`src/rtl/zeroriscy_core2axi_ot.sv`:
```
// Core req/gnt/rvalid to single-beat AXI4 master bridge.
// Multiple in-flight transactions of one type; responses in order.
module zeroriscy_core2axi_ot #(
    parameter int                     ADDR_WIDTH      = 32,
    parameter int                     DATA_WIDTH      = 32,
    parameter int                     MAX_OUTSTANDING = 4,
    parameter int                     ID_WIDTH        = 1,
    parameter logic [ID_WIDTH-1:0]    AXI_ID          = '0,
    parameter logic [3:0]             AXI_CACHE       = 4'b0000,
    localparam int                    STRB            = DATA_WIDTH / 8,
    localparam int                    CW              = $clog2(MAX_OUTSTANDING + 1)
) (
    input  logic                  clk,
    input  logic                  reset,
    input  logic                  data_req_i,
    output logic                  data_gnt_o,
    output logic                  data_rvalid_o,
    input  logic [ADDR_WIDTH-1:0] data_addr_i,
    input  logic                  data_we_i,
    input  logic [STRB-1:0]       data_be_i,
    input  logic [DATA_WIDTH-1:0] data_wdata_i,
    output logic [DATA_WIDTH-1:0] data_rdata_o,
    output logic                  data_err_o,
    output logic [CW-1:0]         outstanding_o,
    output logic [ID_WIDTH-1:0]   M_AXI_AWID,
    output logic [ADDR_WIDTH-1:0] M_AXI_AWADDR,
    output logic [7:0]            M_AXI_AWLEN,
    output logic [2:0]            M_AXI_AWSIZE,
    output logic [1:0]            M_AXI_AWBURST,
    output logic [3:0]            M_AXI_AWCACHE,
    output logic                  M_AXI_AWVALID,
    input  logic                  M_AXI_AWREADY,
    output logic [DATA_WIDTH-1:0] M_AXI_WDATA,
    output logic [STRB-1:0]       M_AXI_WSTRB,
    output logic                  M_AXI_WLAST,
    output logic                  M_AXI_WVALID,
    input  logic                  M_AXI_WREADY,
    input  logic [ID_WIDTH-1:0]   M_AXI_BID,
    input  logic [1:0]            M_AXI_BRESP,
    input  logic                  M_AXI_BVALID,
    output logic                  M_AXI_BREADY,
    output logic [ID_WIDTH-1:0]   M_AXI_ARID,
    output logic [ADDR_WIDTH-1:0] M_AXI_ARADDR,
    output logic [7:0]            M_AXI_ARLEN,
    output logic [2:0]            M_AXI_ARSIZE,
    output logic [1:0]            M_AXI_ARBURST,
    output logic [3:0]            M_AXI_ARCACHE,
    output logic                  M_AXI_ARVALID,
    input  logic                  M_AXI_ARREADY,
    input  logic [ID_WIDTH-1:0]   M_AXI_RID,
    input  logic [DATA_WIDTH-1:0] M_AXI_RDATA,
    input  logic [1:0]            M_AXI_RRESP,
    input  logic                  M_AXI_RLAST,
    input  logic                  M_AXI_RVALID,
    output logic                  M_AXI_RREADY
);

    typedef enum logic [1:0] {
        MODE_IDLE = 2'd0,
        MODE_RD   = 2'd1,
        MODE_WR   = 2'd2
    } mode_e;

    localparam logic [CW-1:0] MAX_CNT = CW'(MAX_OUTSTANDING);

    mode_e                 mode_q, mode_d;
    logic [CW-1:0]         count_q, count_d;
    logic                  arvalid_q, arvalid_d;
    logic                  awvalid_q, awvalid_d;
    logic                  wvalid_q, wvalid_d;
    logic [ADDR_WIDTH-1:0] araddr_q, araddr_d;
    logic [ADDR_WIDTH-1:0] awaddr_q, awaddr_d;
    logic [DATA_WIDTH-1:0] wdata_q, wdata_d;
    logic [STRB-1:0]       wstrb_q, wstrb_d;
    logic [DATA_WIDTH-1:0] rdata_q, rdata_d;
    logic                  rvalid_q, rvalid_d;
    logic                  err_q, err_d;

    logic gnt, mode_ok, slot_ok;
    logic r_acc, b_acc, resp;
    logic unused_in;

    assign unused_in = ^{M_AXI_BID, M_AXI_RID, M_AXI_RLAST,
                         M_AXI_RRESP[0], M_AXI_BRESP[0]};

    // Accept requests, track AXI handshakes and collect in-order responses.
    always_comb begin
        mode_ok = (mode_q == MODE_IDLE) ||
                  (mode_q == MODE_RD && !data_we_i) ||
                  (mode_q == MODE_WR && data_we_i);
        slot_ok = data_we_i ? (!awvalid_q && !wvalid_q) : !arvalid_q;
        gnt     = data_req_i && !reset && (count_q < MAX_CNT) &&
                  slot_ok && mode_ok;
        // Responses are only taken when they match the in-flight type.
        r_acc   = M_AXI_RVALID && !reset && (mode_q == MODE_RD);
        b_acc   = M_AXI_BVALID && !reset && (mode_q == MODE_WR);
        resp    = r_acc || b_acc;

        arvalid_d = arvalid_q && !M_AXI_ARREADY;
        awvalid_d = awvalid_q && !M_AXI_AWREADY;
        wvalid_d  = wvalid_q && !M_AXI_WREADY;
        araddr_d  = araddr_q;
        awaddr_d  = awaddr_q;
        wdata_d   = wdata_q;
        wstrb_d   = wstrb_q;
        if (gnt && !data_we_i) begin
            arvalid_d = 1'b1;
            araddr_d  = data_addr_i;
        end
        if (gnt && data_we_i) begin
            awvalid_d = 1'b1;
            wvalid_d  = 1'b1;
            awaddr_d  = data_addr_i;
            wdata_d   = data_wdata_i;
            wstrb_d   = data_be_i;
        end

        count_d = count_q;
        if (gnt && !resp)
            count_d = count_q + 1'b1;
        else if (!gnt && resp)
            count_d = count_q - 1'b1;

        mode_d = mode_q;
        if (gnt)
            mode_d = data_we_i ? MODE_WR : MODE_RD;
        else if (count_d == '0)
            mode_d = MODE_IDLE;

        rvalid_d = resp;
        err_d    = 1'b0;
        rdata_d  = rdata_q;
        if (r_acc) begin
            err_d   = M_AXI_RRESP[1];
            rdata_d = M_AXI_RDATA;
        end else if (b_acc) begin
            err_d   = M_AXI_BRESP[1];
            rdata_d = '0;
        end
    end

    // State registers with synchronous reset.
    always_ff @(posedge clk) begin
        if (reset) begin
            mode_q    <= MODE_IDLE;
            count_q   <= '0;
            arvalid_q <= 1'b0;
            awvalid_q <= 1'b0;
            wvalid_q  <= 1'b0;
            araddr_q  <= '0;
            awaddr_q  <= '0;
            wdata_q   <= '0;
            wstrb_q   <= '0;
            rdata_q   <= '0;
            rvalid_q  <= 1'b0;
            err_q     <= 1'b0;
        end else begin
            mode_q    <= mode_d;
            count_q   <= count_d;
            arvalid_q <= arvalid_d;
            awvalid_q <= awvalid_d;
            wvalid_q  <= wvalid_d;
            araddr_q  <= araddr_d;
            awaddr_q  <= awaddr_d;
            wdata_q   <= wdata_d;
            wstrb_q   <= wstrb_d;
            rdata_q   <= rdata_d;
            rvalid_q  <= rvalid_d;
            err_q     <= err_d;
        end
    end

    assign data_gnt_o    = gnt;
    assign data_rvalid_o = rvalid_q;
    assign data_rdata_o  = rdata_q;
    assign data_err_o    = err_q;
    assign outstanding_o = count_q;

    assign M_AXI_AWID    = AXI_ID;
    assign M_AXI_AWADDR  = awaddr_q;
    assign M_AXI_AWLEN   = 8'd0;
    assign M_AXI_AWSIZE  = 3'($clog2(STRB));
    assign M_AXI_AWBURST = 2'b01;
    assign M_AXI_AWCACHE = AXI_CACHE;
    assign M_AXI_AWVALID = awvalid_q;
    assign M_AXI_WDATA   = wdata_q;
    assign M_AXI_WSTRB   = wstrb_q;
    assign M_AXI_WLAST   = 1'b1;
    assign M_AXI_WVALID  = wvalid_q;
    assign M_AXI_BREADY  = !reset;
    assign M_AXI_ARID    = AXI_ID;
    assign M_AXI_ARADDR  = araddr_q;
    assign M_AXI_ARLEN   = 8'd0;
    assign M_AXI_ARSIZE  = 3'($clog2(STRB));
    assign M_AXI_ARBURST = 2'b01;
    assign M_AXI_ARCACHE = AXI_CACHE;
    assign M_AXI_ARVALID = arvalid_q;
    assign M_AXI_RREADY  = !reset;

    // Responses with nothing of that type in flight are dropped; flag them.
    resp_unexpected_a: assert property (@(posedge clk) disable iff (reset)
        !((M_AXI_RVALID && mode_q != MODE_RD) ||
          (M_AXI_BVALID && mode_q != MODE_WR)));

endmodule

```
`config.mk`:
```
export PLATFORM = asap7
export DESIGN_NAME = zeroriscy_core2axi_ot
export DESIGN_NICKNAME = d
export VERILOG_FILES = /design/src/rtl/zeroriscy_core2axi_ot.sv
export SDC_FILE = /design/constraint.sdc
export NUM_CORES = 1
export LEC_CHECK = 0
export BUFFER_PORTS_ARGS = -buffer_cell BUFx4_ASAP7_75t_R
export CORE_AREA = 1 1 16.9 20.2
export CORNER = TC
export CTS_CLUSTER_DIAMETER = 15
export DETAILED_ROUTE_END_ITERATION = 7
export DIE_AREA = 0 0 17.9 21.2
export HOLD_SLACK_MARGIN = 12.0
export PLACE_DENSITY = 0.53
export SLEW_MARGIN = 25
export SYNTH_ARGS = -nofsm -noshare
export SYNTH_HDL_FRONTEND = slang
export SYNTH_SLANG_ARGS = --single-unit
```
`constraint.sdc`:
```
# times in ps, capacitances in fF
create_clock -name clk -period 671 [get_ports clk]
set_clock_uncertainty 10 [all_clocks]
set_input_delay 67.1 -clock clk [delete_from_list [all_inputs] [get_ports clk]]
set_output_delay 67.1 -clock clk [all_outputs]
set_load 1 [all_outputs]
```
# Word-level counts from Yosys, hierarchy flattened
# Cells that the tools add are included.
# word_totals
wordCells	65
latch_bits	0
inputBits	116
rom_bits	0
ram_bits	0
memories	0
output_inout_bits	180
reg_bits	142
# classes
eq_ne	2
div	0
shift	0
multipliers	0
order_cmp	1
muxes	13
bitwise_logic	0
reduce_logical	35
addsub	2
# op_table
cell	n
two-way mux 32 bit	2
logical AND 1 bit	18
zero test 1 bit	10
two-way mux 1 bit	6
two-way mux 2 bit	3
two-way mux 3 bit	2
nonzero test 2 bit	2
adder 3 x 1 -> 3 bit (second input constant)	1
zero test 3 bit	1
logical OR 1 bit	3
less-than comparator 3 bit (second input constant)	1
subtractor 3 x 1 -> 3 bit (second input constant)	1
equality test 2 x 1 -> 1 bit (second input constant)	1
equality test 2 bit (second input constant)	1
zero test 2 bit	1

# Depth between registers and ports, before layout
# Gate-level depths: netlist of the first run.
# depth
depth_word	12
depth_mapped	8
mapped_depth_nobuf	5

# Least setup slack after synthesis of the first run
# No wires, ideal clock.
# synth_path
path_kind	input -> register
from	input port data_we_i
to	register awaddr_q[1], in the netlist M_AXI_AWADDR[1]
n_path_buf	3
setup_ps	20.1
path_stages	8
required_ps	640.9
path_slack_ps	380.7
arrival_time_ps	260.2
cell_sequence	BUFx3 > AOI21x1 > OR3x1 > OR3x1 > BUFx6f > BUFx3 > NAND2x1 > OA211x2
# synth_between
elab_chain_len	6
elab_cells_between_ends	9
cone_classes	mux: 1; reduce/logical: 8
# synth_rtl
item	line_no	source
start, declared	19	input logic data_we_i,
zero test 1 bit	89	(mode_q == MODE_RD && !data_we_i) ||
logical AND 1 bit	89	
logical OR 1 bit	88	mode_ok = (mode_q == MODE_IDLE) ||
logical OR 1 bit	89	
logical AND 1 bit	93	slot_ok && mode_ok;
logical AND 1 bit *	110	if (gnt && data_we_i) begin
end signal, assigned	164	awaddr_q <= awaddr_d;
end, declared	72	logic [ADDR_WIDTH-1:0] awaddr_q, awaddr_d;
# Every way passes the cells marked *; elsewhere a longest branch is shown, timed or not.
# A chain may end at the register's enable or synchronous reset.

# Final worst setup path of the first run
# layout_path
from	register count_q[2], in the netlist outstanding_o[2]
to	output port data_gnt_o
# layout_between
elab_chain_len	4
# layout_rtl
item	line_no	source
start, declared	67	logic [CW-1:0] count_q, count_d;
start signal, assigned	159	count_q <= count_d;
less-than comparator 3 bit	92	gnt = data_req_i && !reset && (count_q < MAX_CNT) &&
logical AND 1 bit (2 in a row)	92	
logical AND 1 bit	93	
end, declared	16	output logic data_gnt_o,
# Every way passes these cells.

==> reports/qor.yml, run 1 <==
outcome: "complete, no violations"
routabilityCongestion: 0.547
hold_start: "M_AXI_RDATA[2]"
power_mw: 0.667
slew_headroom_pct: 36.4
ant_nets: 0
drive_above_1_share_pct: 50.1
startpoint: "outstanding_o[2]$_SDFF_PP0_"
grt_pass1_vias: 6843
slowest_stage: "DFFHQNx1"
vias: 7013
slew_violations: 0
clock.fmax_ghz: 2.29
cts_setup_buffers: 0
cp_common_cell: "NAND2x1"
crit_end: "data_gnt_o"
grt_max_degree: 90
path_buf_inv: 3
synth.top_cell.area_share_pct: 46.6
rows: 70
clkLatencyLatePin_ps: 84
top_layer: "M5"
htreeDepth: 4
die_width_um: 17.9
r2r-end: "M_AXI_WDATA[28]$_SDFFE_PP0P_"
post-route-util_pct: 42.6
worstPathRequired_ps: 594
critPathTopFamily: "buffers and inverters"
tns_ps: 0
grt_first_pass_wirelength_um: 3580
drv_cap: 0
wire_per_inst_um: 1.92
place_hpwl_um: 1630
place_ws_ps: 257
synth_warnings: 1
tritoncts.num_buffers: 17
overflow: 0
initial_core_util_pct: 29.7
min_period_ps: 436
start_kind: "flop"
grt_usage_pct: 7.37
ys_ff_latch: 142
synthTopCellsByCount: "INVx1 (182), DFFHQNx1 (142), OA211x2 (100)"
synth_area_um2: 88.8
wl_m3_um: 993
cts_tree: "built"
critPathMaxStageDelay_ps: 65
setup_violations: 0
cts_resized: 0
crit_path_max_fanout: 37
dr.pass1.iters: 4
reg2regPathDepth: 6
synthFlopType: "DFFHQNx1"
nets: 1166
cts.sinks: 142
p_leak_nw: 133
dieArea_um2: 379
synth_top_cell_by_area: "DFFHQNx1"
r2r_slack_ps: 246
vias_per_cell: 5.84
rsz0062_at_grt: "false"
worst_slew_pin_slew_ps: 204
crit_arrival_ps: 359
wirelength_um: 2310
seq_area_um2: 41.4
hold_path.class: "in -> reg"
portBuffers: 253
crit_path_cell_trace: "NAND2x1 -> NOR3x1 -> BUFx3 -> NAND2x1 -> INVx1 -> BUFx4"
hold_violations: 0
hold_buffers: 87
coreArea_um2: 299
netlist_top_cells_area: "DFFHQNx1 (47%), OA211x2 (13%), INVx1 (9.0%)"
worst_slack_ps: 235
async_flop_share_pct: 0
wl_m4_um: 256
synthToLayoutAreaGrowth_pct: 43.5
die_h_um: 21.2
critical_path_depth: 6
clockBufferDepth: 2
clk_pin_slew_ps: 14
multi_input_area_um2: 32.3
avgSynthCellArea_um2: 0.123
ios: 296
cts-root-buf: "BUFx4"
timing.rr.start: "outstanding_o[2]$_SDFF_PP0_"
fillerInstances: 1496
synth_cells: 719
drc_errors: 0
synth_most_common_cell: "INVx1"
m2_length_um: 942
p_per_area_nw_per_um2: 5230
vdd_drop_max_mv: 2.21
period_share_pct: 65.0
synth_cell_types: 27
critical_path.endpoint_type: "primary output"
n_antenna_cell: 0
path_class: "reg -> out"
ys_seq_area_share_pct: 46.6
drt_iter0_drc: 118
-- how the worst min path moves through the flow --
stage                                     to  slack (ps)  cells after the start
2_1_floorplan   data_rdata_o[0]$_SDFFE_PP0P_          58                      2
6_report        data_rdata_o[2]$_SDFFE_PP0P_          17                      4
4_1_cts        data_rdata_o[24]$_SDFFE_PP0P_          12                      4
5_1_grt         data_rdata_o[2]$_SDFFE_PP0P_          12                      4
3_5_place_dp   data_rdata_o[28]$_SDFFE_PP0P_          59                      2
3_3_place_gp   data_rdata_o[24]$_SDFFE_PP0P_          59                      2
-- stage by stage --
stage	cells	cell area, um2	hold WS [ps]
floorplan	754	90.3	57.8
global placement	1067	114	59.4
detailed placement	1069	114	59.0
CTS	1186	126	12.0
global route	1201	127	12.0
finish	1201	127	17.5
-- kinds of logic (layout without fill, tap and decap cells) --
logic type             count (synthesis)  count (layout)  synth area share, %
DFF                                  142             142                 46.6
and+or+nand+nor                      128             128                 13.0
other                                  2              37               0.0986
buffers and inverters                268             575                 16.8
AOI/OAI and AO/OA                    179             179                 23.4
-- cell usage in the layout (no fill, tap or decap), types with 3 or more instances in the layout --
| cell type | count |
|---|---|
| BUFx4 | 254 |
| INVx1 | 181 |
| DFFHQNx1 | 142 |
| BUFx2 | 104 |
| OA211x2 | 100 |
| NAND2x1 | 76 |
| AO21x1 | 37 |
| AND2x2 | 35 |
| OAI22x1 | 32 |
| TIELOx1 | 32 |
| BUFx10 | 21 |
| TIEHIx1 | 5 |
| BUFx4f | 5 |
| BUFx3 | 5 |
| AND4x1 | 4 |
| AO32x1 | 4 |
| OR3x1 | 3 |
-- flip-flops by register name (all words and copies together), names as in the netlist --
name / count
M_AXI_WDATA: 32
data_err_o: 1
M_AXI_ARADDR: 32
outstanding_o: 3
M_AXI_AWVALID: 1
M_AXI_WSTRB: 4
data_rvalid_o: 1
mode_q: 2
M_AXI_AWADDR: 32
data_rdata_o: 32
M_AXI_ARVALID: 1
M_AXI_WVALID: 1
-- worst reg2reg max path: cells and delay by family (launching register included) --
family | cells | stage delay (ps)
compound gates | 1 | 32
simple gates | 4 | 234
buf+inv | 1 | 68
flops | 1 | 66
-- per-layer routing --
metal / GRT usage (%) / vias to the layer above
M4: 4.46 / 134
M5: 2.89 / 0
M1: - / 2870
M6: 0 / 0
M3: 13.1 / 427
M2: 16.1 / 3582
M7: 0 / -
-- where the power goes --
| part | switching (mW) | internal [mW] |
|---|---|---|
| Sequential | 0.00845 | 0.273 |
| Combinational | 0.0457 | 0.0678 |
| Clock | 0.0972 | 0.175 |
-- final cells by class --
cell class / instances / area share [%]
Clock buffer: 30 / 4.54
Inverter: 182 / 6.27
Multi-Input combinational cell: 307 / 25.4
Sequential cell: 142 / 32.5
Tap cell: 140 / 3.20
Tie cell: 37 / 1.27
Timing Repair Buffer: 363 / 26.8
Power figures use the tool's default switching activity.
==> run 2: changes to the inputs <==
ABC_AREA = 1   (was default)
PLACE_DENSITY = 0.54   (was 0.53)
clock period = 400 ps   (was 671 ps; I/O delays follow)
==> reports/qor.yml, run 2 <==
grt_usage_pct: 7.34
nets: 1260
vias: 7490
rsz0062_at_grt: "false"
p_per_area_nw_per_um2: 8290
tritoncts.num_buffers: 17
ys_seq_area_share_pct: 46.6
clockBufferDepth: 2
ios: 296
place_hpwl_um: 1580
hold_path.class: "in -> reg"
r2r_slack_ps: 78
avgSynthCellArea_um2: 0.127
wirelength_um: 2310
rows: 70
layout_commonest_cell: "BUFx4"
p_leak_nw: 138
clock.fmax_ghz: 3.06
routabilityCongestion: 0.543
p_sw_share_pct: 23.6
start_kind: "flop"
htreeDepth: 4
coreArea_um2: 299
slew_headroom_pct: 58.0
tns_ps: 0
pwr-share-comb_pct: 18.8
dp.cells: 1049
grtUsagem4_pct: 3.96
switchingPower_mw: 0.263
slew_violations: 0
grt_util_m2_pct: 14.6
netlist_top_cells_area: "DFFHQNx1 (47%), OA211x2 (13%), NAND2x1 (11%)"
async_flop_share_pct: 0
drt_iter0_drc: 192
path_class: "reg -> out"
whs_ps: 15.6
setup_violations: 0
initial_core_util_pct: 29.7
fin_cells: 1296
cts_setup_buffers: 0
dr.pass1.iters: 4
cts-root-buf: "BUFx4"
dieArea_um2: 379
grt_max_degree: 87
ant_nets: 0
synth_warnings: 1
ys_ff_latch: 142
cts.sinks: 142
overflow: 0
min_period_ps: 327
busiest_layer: "M3"
drv_cap: 0
worst_slew_pin_slew_ps: 135
outcome: "complete, no violations"
synth_top_cell_by_area: "DFFHQNx1"
p_int_mw: 0.853
synthToLayoutAreaGrowth_pct: 51.5
vdd_drop_max_mv: 2.78
critical_path.endpoint_type: "primary output"
crit_arrival_ps: 277
wire_per_inst_um: 1.78
die_width_um: 17.9
synth_cells: 698
n_antenna_cell: 0
portBuffers: 253
clk_pin_slew_ps: 16
synth_cell_types: 23
clkLatencyLatePin_ps: 84
grt_pass1_vias: 7261
hold_violations: 0
sequentialPowerShare_pct: 42.5
power.share.clock_pct: 38.7
cts_tree: "built"
synth_area_um2: 88.8
crit_path_max_fanout: 8
drc_errors: 0
worstPathRequired_ps: 350
synthTopCellsByCount: "INVx1 (150), DFFHQNx1 (142), NAND2x1 (111)"
fillerInstances: 1570
synthFlopType: "DFFHQNx1"
drive_above_1_share_pct: 56.6
period_share_pct: 81.6
synth_most_common_cell: "INVx1"
m3_usage_pct: 14.6
grt_first_pass_wirelength_um: 3600
layout_common_cells: "BUFx4 (254), BUFx2 (221), INVx1 (149), DFFHQNx1 (142), NAND2x1 (111)"
die_h_um: 21.2
synth.top_cell.area_share_pct: 46.6
vias_per_cell: 5.78
==> run 2: changes by cell type after synthesis, moves of 6 or more <==
cell	before	now
AO21x1	37	1
AO32x1	4	35
OAI22x1	32	0
OAI21x1	0	8
NAND2x1	76	111
INVx1	182	150
NOR2x1	0	8
BUFx12f	1	7
==> run 2: power groups by stage <==
stage               logic (mW)  registers, mW  clock network (mW)
floorplan                0.111          0.486                   0
global placement         0.174          0.488                   0
detailed placement       0.174          0.487                   0
CTS                      0.210          0.474               0.439
global route             0.222          0.475               0.451
finish                   0.210          0.474               0.432
==> run 2: stage by stage <==
step | power, mW | worst slack, ps | instance area [um2] | utilization (%)
4_1_cts | 1.12 | 68.4 | 134 | 44.9
5_1_grt | 1.15 | 58.8 | 135 | 45.0
6_report | 1.12 | 73.4 | 135 | 45.0
2_1_floorplan | 0.596 | 124 | 90.4 | -
3_3_place_gp | 0.661 | 85.1 | 113 | 37.8
3_5_place_dp | 0.661 | 83.0 | 113 | 37.8
==> run 2: repair_timing <==
| item | CTS | global route |
|---|---|---|
| gates resized for setup | 0 | 0 |
| hold buffers | 215 | 0 |
| endpoints found under the setup margin | 0 | 0 |
| hold endpoints to repair | 141 | 0 |
==> run 2: kinds of logic (layout without fill, tap and decap cells) <==
family / Yosys count / in the layout / synth area share (%)
buf+inv: 238 / 661 / 16.6
simple gates: 163 / 163 / 16.6
compound gates: 153 / 153 / 20.0
flops: 142 / 142 / 46.6
other cells: 2 / 37 / 0.0985
==> run 2: final timing paths <==
kind,to,from,cells after the start
setup / recovery,data_gnt_o,mode_q[0]$_SDFFE_PP0P_,5
hold / removal,data_rvalid_o$_SDFF_PP0_,M_AXI_RVALID,4
setup reg to reg,M_AXI_AWADDR[4]$_SDFFE_PP0P_,mode_q[0]$_SDFFE_PP0P_,8
hold reg to reg,M_AXI_AWVALID$_SDFF_PP0_,M_AXI_AWVALID$_SDFF_PP0_,2
==> run 2: worst max-delay path, stage by stage, from the launching register on <==
cell and delay (ps):
DFFHQNx1 68, INVx1 24, OAI21x1 21, INVx1 17
NOR2x2 27, BUFx4 35
==> run 2: layout make-up <==
| type | instances | area, um2 | share of cell area (%) |
|---|---|---|---|
| well taps | 140 | 4.08 | 3.03 |
| tie cells | 37 | 1.62 | 1.20 |
| repair buffers | 479 | 42.9 | 31.8 |
| inverters | 151 | 6.65 | 4.94 |
| clock inverters | 2 | 0.146 | 0.108 |
| multi-input cells | 316 | 32.6 | 24.2 |
| clock buffers | 29 | 5.26 | 3.91 |
| flip-flops and latches | 142 | 41.4 | 30.8 |
==> run 2: routing by layer <==
metal  wire length, um  vias up  part of all wire (%)
M1                   -     3046                     -
M2                 844     3797                    37
M3                1090      477                    47
M4                 250      170                    11
M5                 121        0                   5.2
M6                   0        0                     0
M7                   0        -                     0
==> run 3: changes to the inputs <==
PLACE_DENSITY = 0.53   (was 0.54)
clock period = 330 ps   (was 400 ps; I/O delays follow)
==> reports/qor.yml, run 3 (same netlist as run 2, synthesis figures left out) <==
start_kind: "flop"
layout_commonest_cell: "BUFx2"
drv_cap: 0
worstPathRequired_ps: 398
path_class: "reg -> reg"
cts_tree: "built"
grt_max_degree: 87
grt_pass1_vias: 7296
p_int_mw: 1.05
portBuffers: 253
fillerInstances: 1562
slowest_stage: "DFFHQNx1"
nets: 1367
crit_path_cell_trace: "NAND2x1 -> NOR2x1 -> NAND2x2 -> NOR2x2 -> NAND2x2 -> BUFx12f -> NAND2x1 -> OA211x2 -> BUFx2"
ios: 296
vdd_drop_max_mv: 3.98
path_buf_inv: 2
die_h_um: 21.2
post-route-util_pct: 47.7
routabilityCongestion: 0.540
hold_violations: 0
critPathMaxStageDelay_ps: 67
vias_per_cell: 5.65
dr.pass1.iters: 4
setup_violations: 0
wire_per_inst_um: 1.70
wirelength_um: 2380
clock.fmax_ghz: 3.11
cts-root-buf: "BUFx4"
sequentialPowerShare_pct: 41.4
grt_usage_pct: 7.37
vias: 7920
drt_iter0_drc: 154
hold_path.class: "in -> reg"
clkLatencyLatePin_ps: 84
seq_area_um2: 41.4
outcome: "complete, no violations"
fin_cells: 1403
multi_input_area_um2: 32.6
tritoncts.num_buffers: 17
p_per_area_nw_per_um2: 9720
rows: 70
worst_slew_pin_slew_ps: 122
clockBufferDepth: 2
period_share_pct: 97.5
coreArea_um2: 299
pwr-share-comb_pct: 20.2
p_leak_nw: 149
synthToLayoutAreaGrowth_pct: 60.4
htreeDepth: 4
die_width_um: 17.9
slew_violations: 0
cts.sinks: 142
slew_headroom_pct: 61.7
layout_common_cells: "BUFx2 (321), BUFx4 (254), INVx1 (149), DFFHQNx1 (142), NAND2x1 (111)"
critPathTopFamily: "simple AND/OR/NAND/NOR gates"
ant_nets: 0
min_period_ps: 322
critical_path.endpoint_type: "flop"
n_antenna_cell: 0
crit_path_max_fanout: 70
p_sw_share_pct: 24.5
initial_core_util_pct: 29.7
grt_first_pass_wirelength_um: 3630
place_hpwl_um: 1580
power.share.clock_pct: 38.4
dp.cells: 1049
switchingPower_mw: 0.339
drc_errors: 0
dieArea_um2: 379
drive_above_1_share_pct: 60.3
clk_pin_slew_ps: 16
overflow: 0
crit_arrival_ps: 390
run 3: path summary, 6_finish.rpt:
kind	slack [ps]	depth (start not counted)	start	to
max	8	9	outstanding_o[2]$_SDFF_PP0_	M_AXI_WDATA[13]$_SDFFE_PP0P_
min	16	5	reset	outstanding_o[0]$_SDFF_PP0_
max reg2reg	8	9	outstanding_o[2]$_SDFF_PP0_	M_AXI_WDATA[13]$_SDFFE_PP0P_
min reg2reg	69	3	data_rdata_o[29]$_SDFFE_PP0P_	data_rdata_o[29]$_SDFFE_PP0P_
run 3: area by class of cell:
class / instances / share of cell area [%]
Sequential cell: 142 / 29.1
Multi-Input combinational cell: 316 / 22.8
Inverter: 151 / 4.67
Clock inverter: 6 / 0.338
Tap cell: 140 / 2.86
Timing Repair Buffer: 586 / 35.6
Clock buffer: 25 / 3.53
Tie cell: 37 / 1.14
run 3: stage by stage:
stage / setup WS [ps] / setup TNS (ps) / hold WS (ps) / instance area (um2) / power [mW]
finish: 8.37 / 0 / 16.4 / 143 / 1.38
global route: -5.36 / -36.8 / 12.5 / 143 / 1.42
CTS: 6.52 / 0 / -24.0 / 135 / 1.37
detailed placement: 26.1 / 0 / 62.8 / 113 / 0.802
global placement: 27.2 / 0 / 63.0 / 113 / 0.802
floorplan: 53.8 / 0 / 40.1 / 90.4 / 0.723
run 3: power by group through the flow:
stage          registers, mW  logic, mW  clock network (mW)
5_1_grt                0.575      0.295               0.555
3_5_place_dp           0.591      0.211                   0
3_3_place_gp           0.591      0.211                   0
2_1_floorplan          0.588      0.134                   0
4_1_cts                0.575      0.257               0.540
6_report               0.574      0.279               0.531
run 3: routing by layer:
layer	global-route usage (%)	wire [um]	up-vias
M1	-	-	3260
M2	15.4	900	4030
M3	13.8	1130	474
M4	4.03	238	156
M5	3.05	118	0
M6	0	0	0
M7	0	0	-
run 3: repair_timing:
action,4_1_cts,5_1_grt
gates resized for setup,0,1
setup buffers,0,2
hold buffers,217,104
hold endpoints to repair,141,53
endpoints found under the setup margin,0,31
run 3: worst reg2reg max path, stage by stage, from the launching register on:
cell	delay [ps]
DFFHQNx1	67
NAND2x1	25
NOR2x1	18
NAND2x2	15
NOR2x2	24
NAND2x2	28
BUFx12f	35
NAND2x1	37
OA211x2	38
BUFx2	20
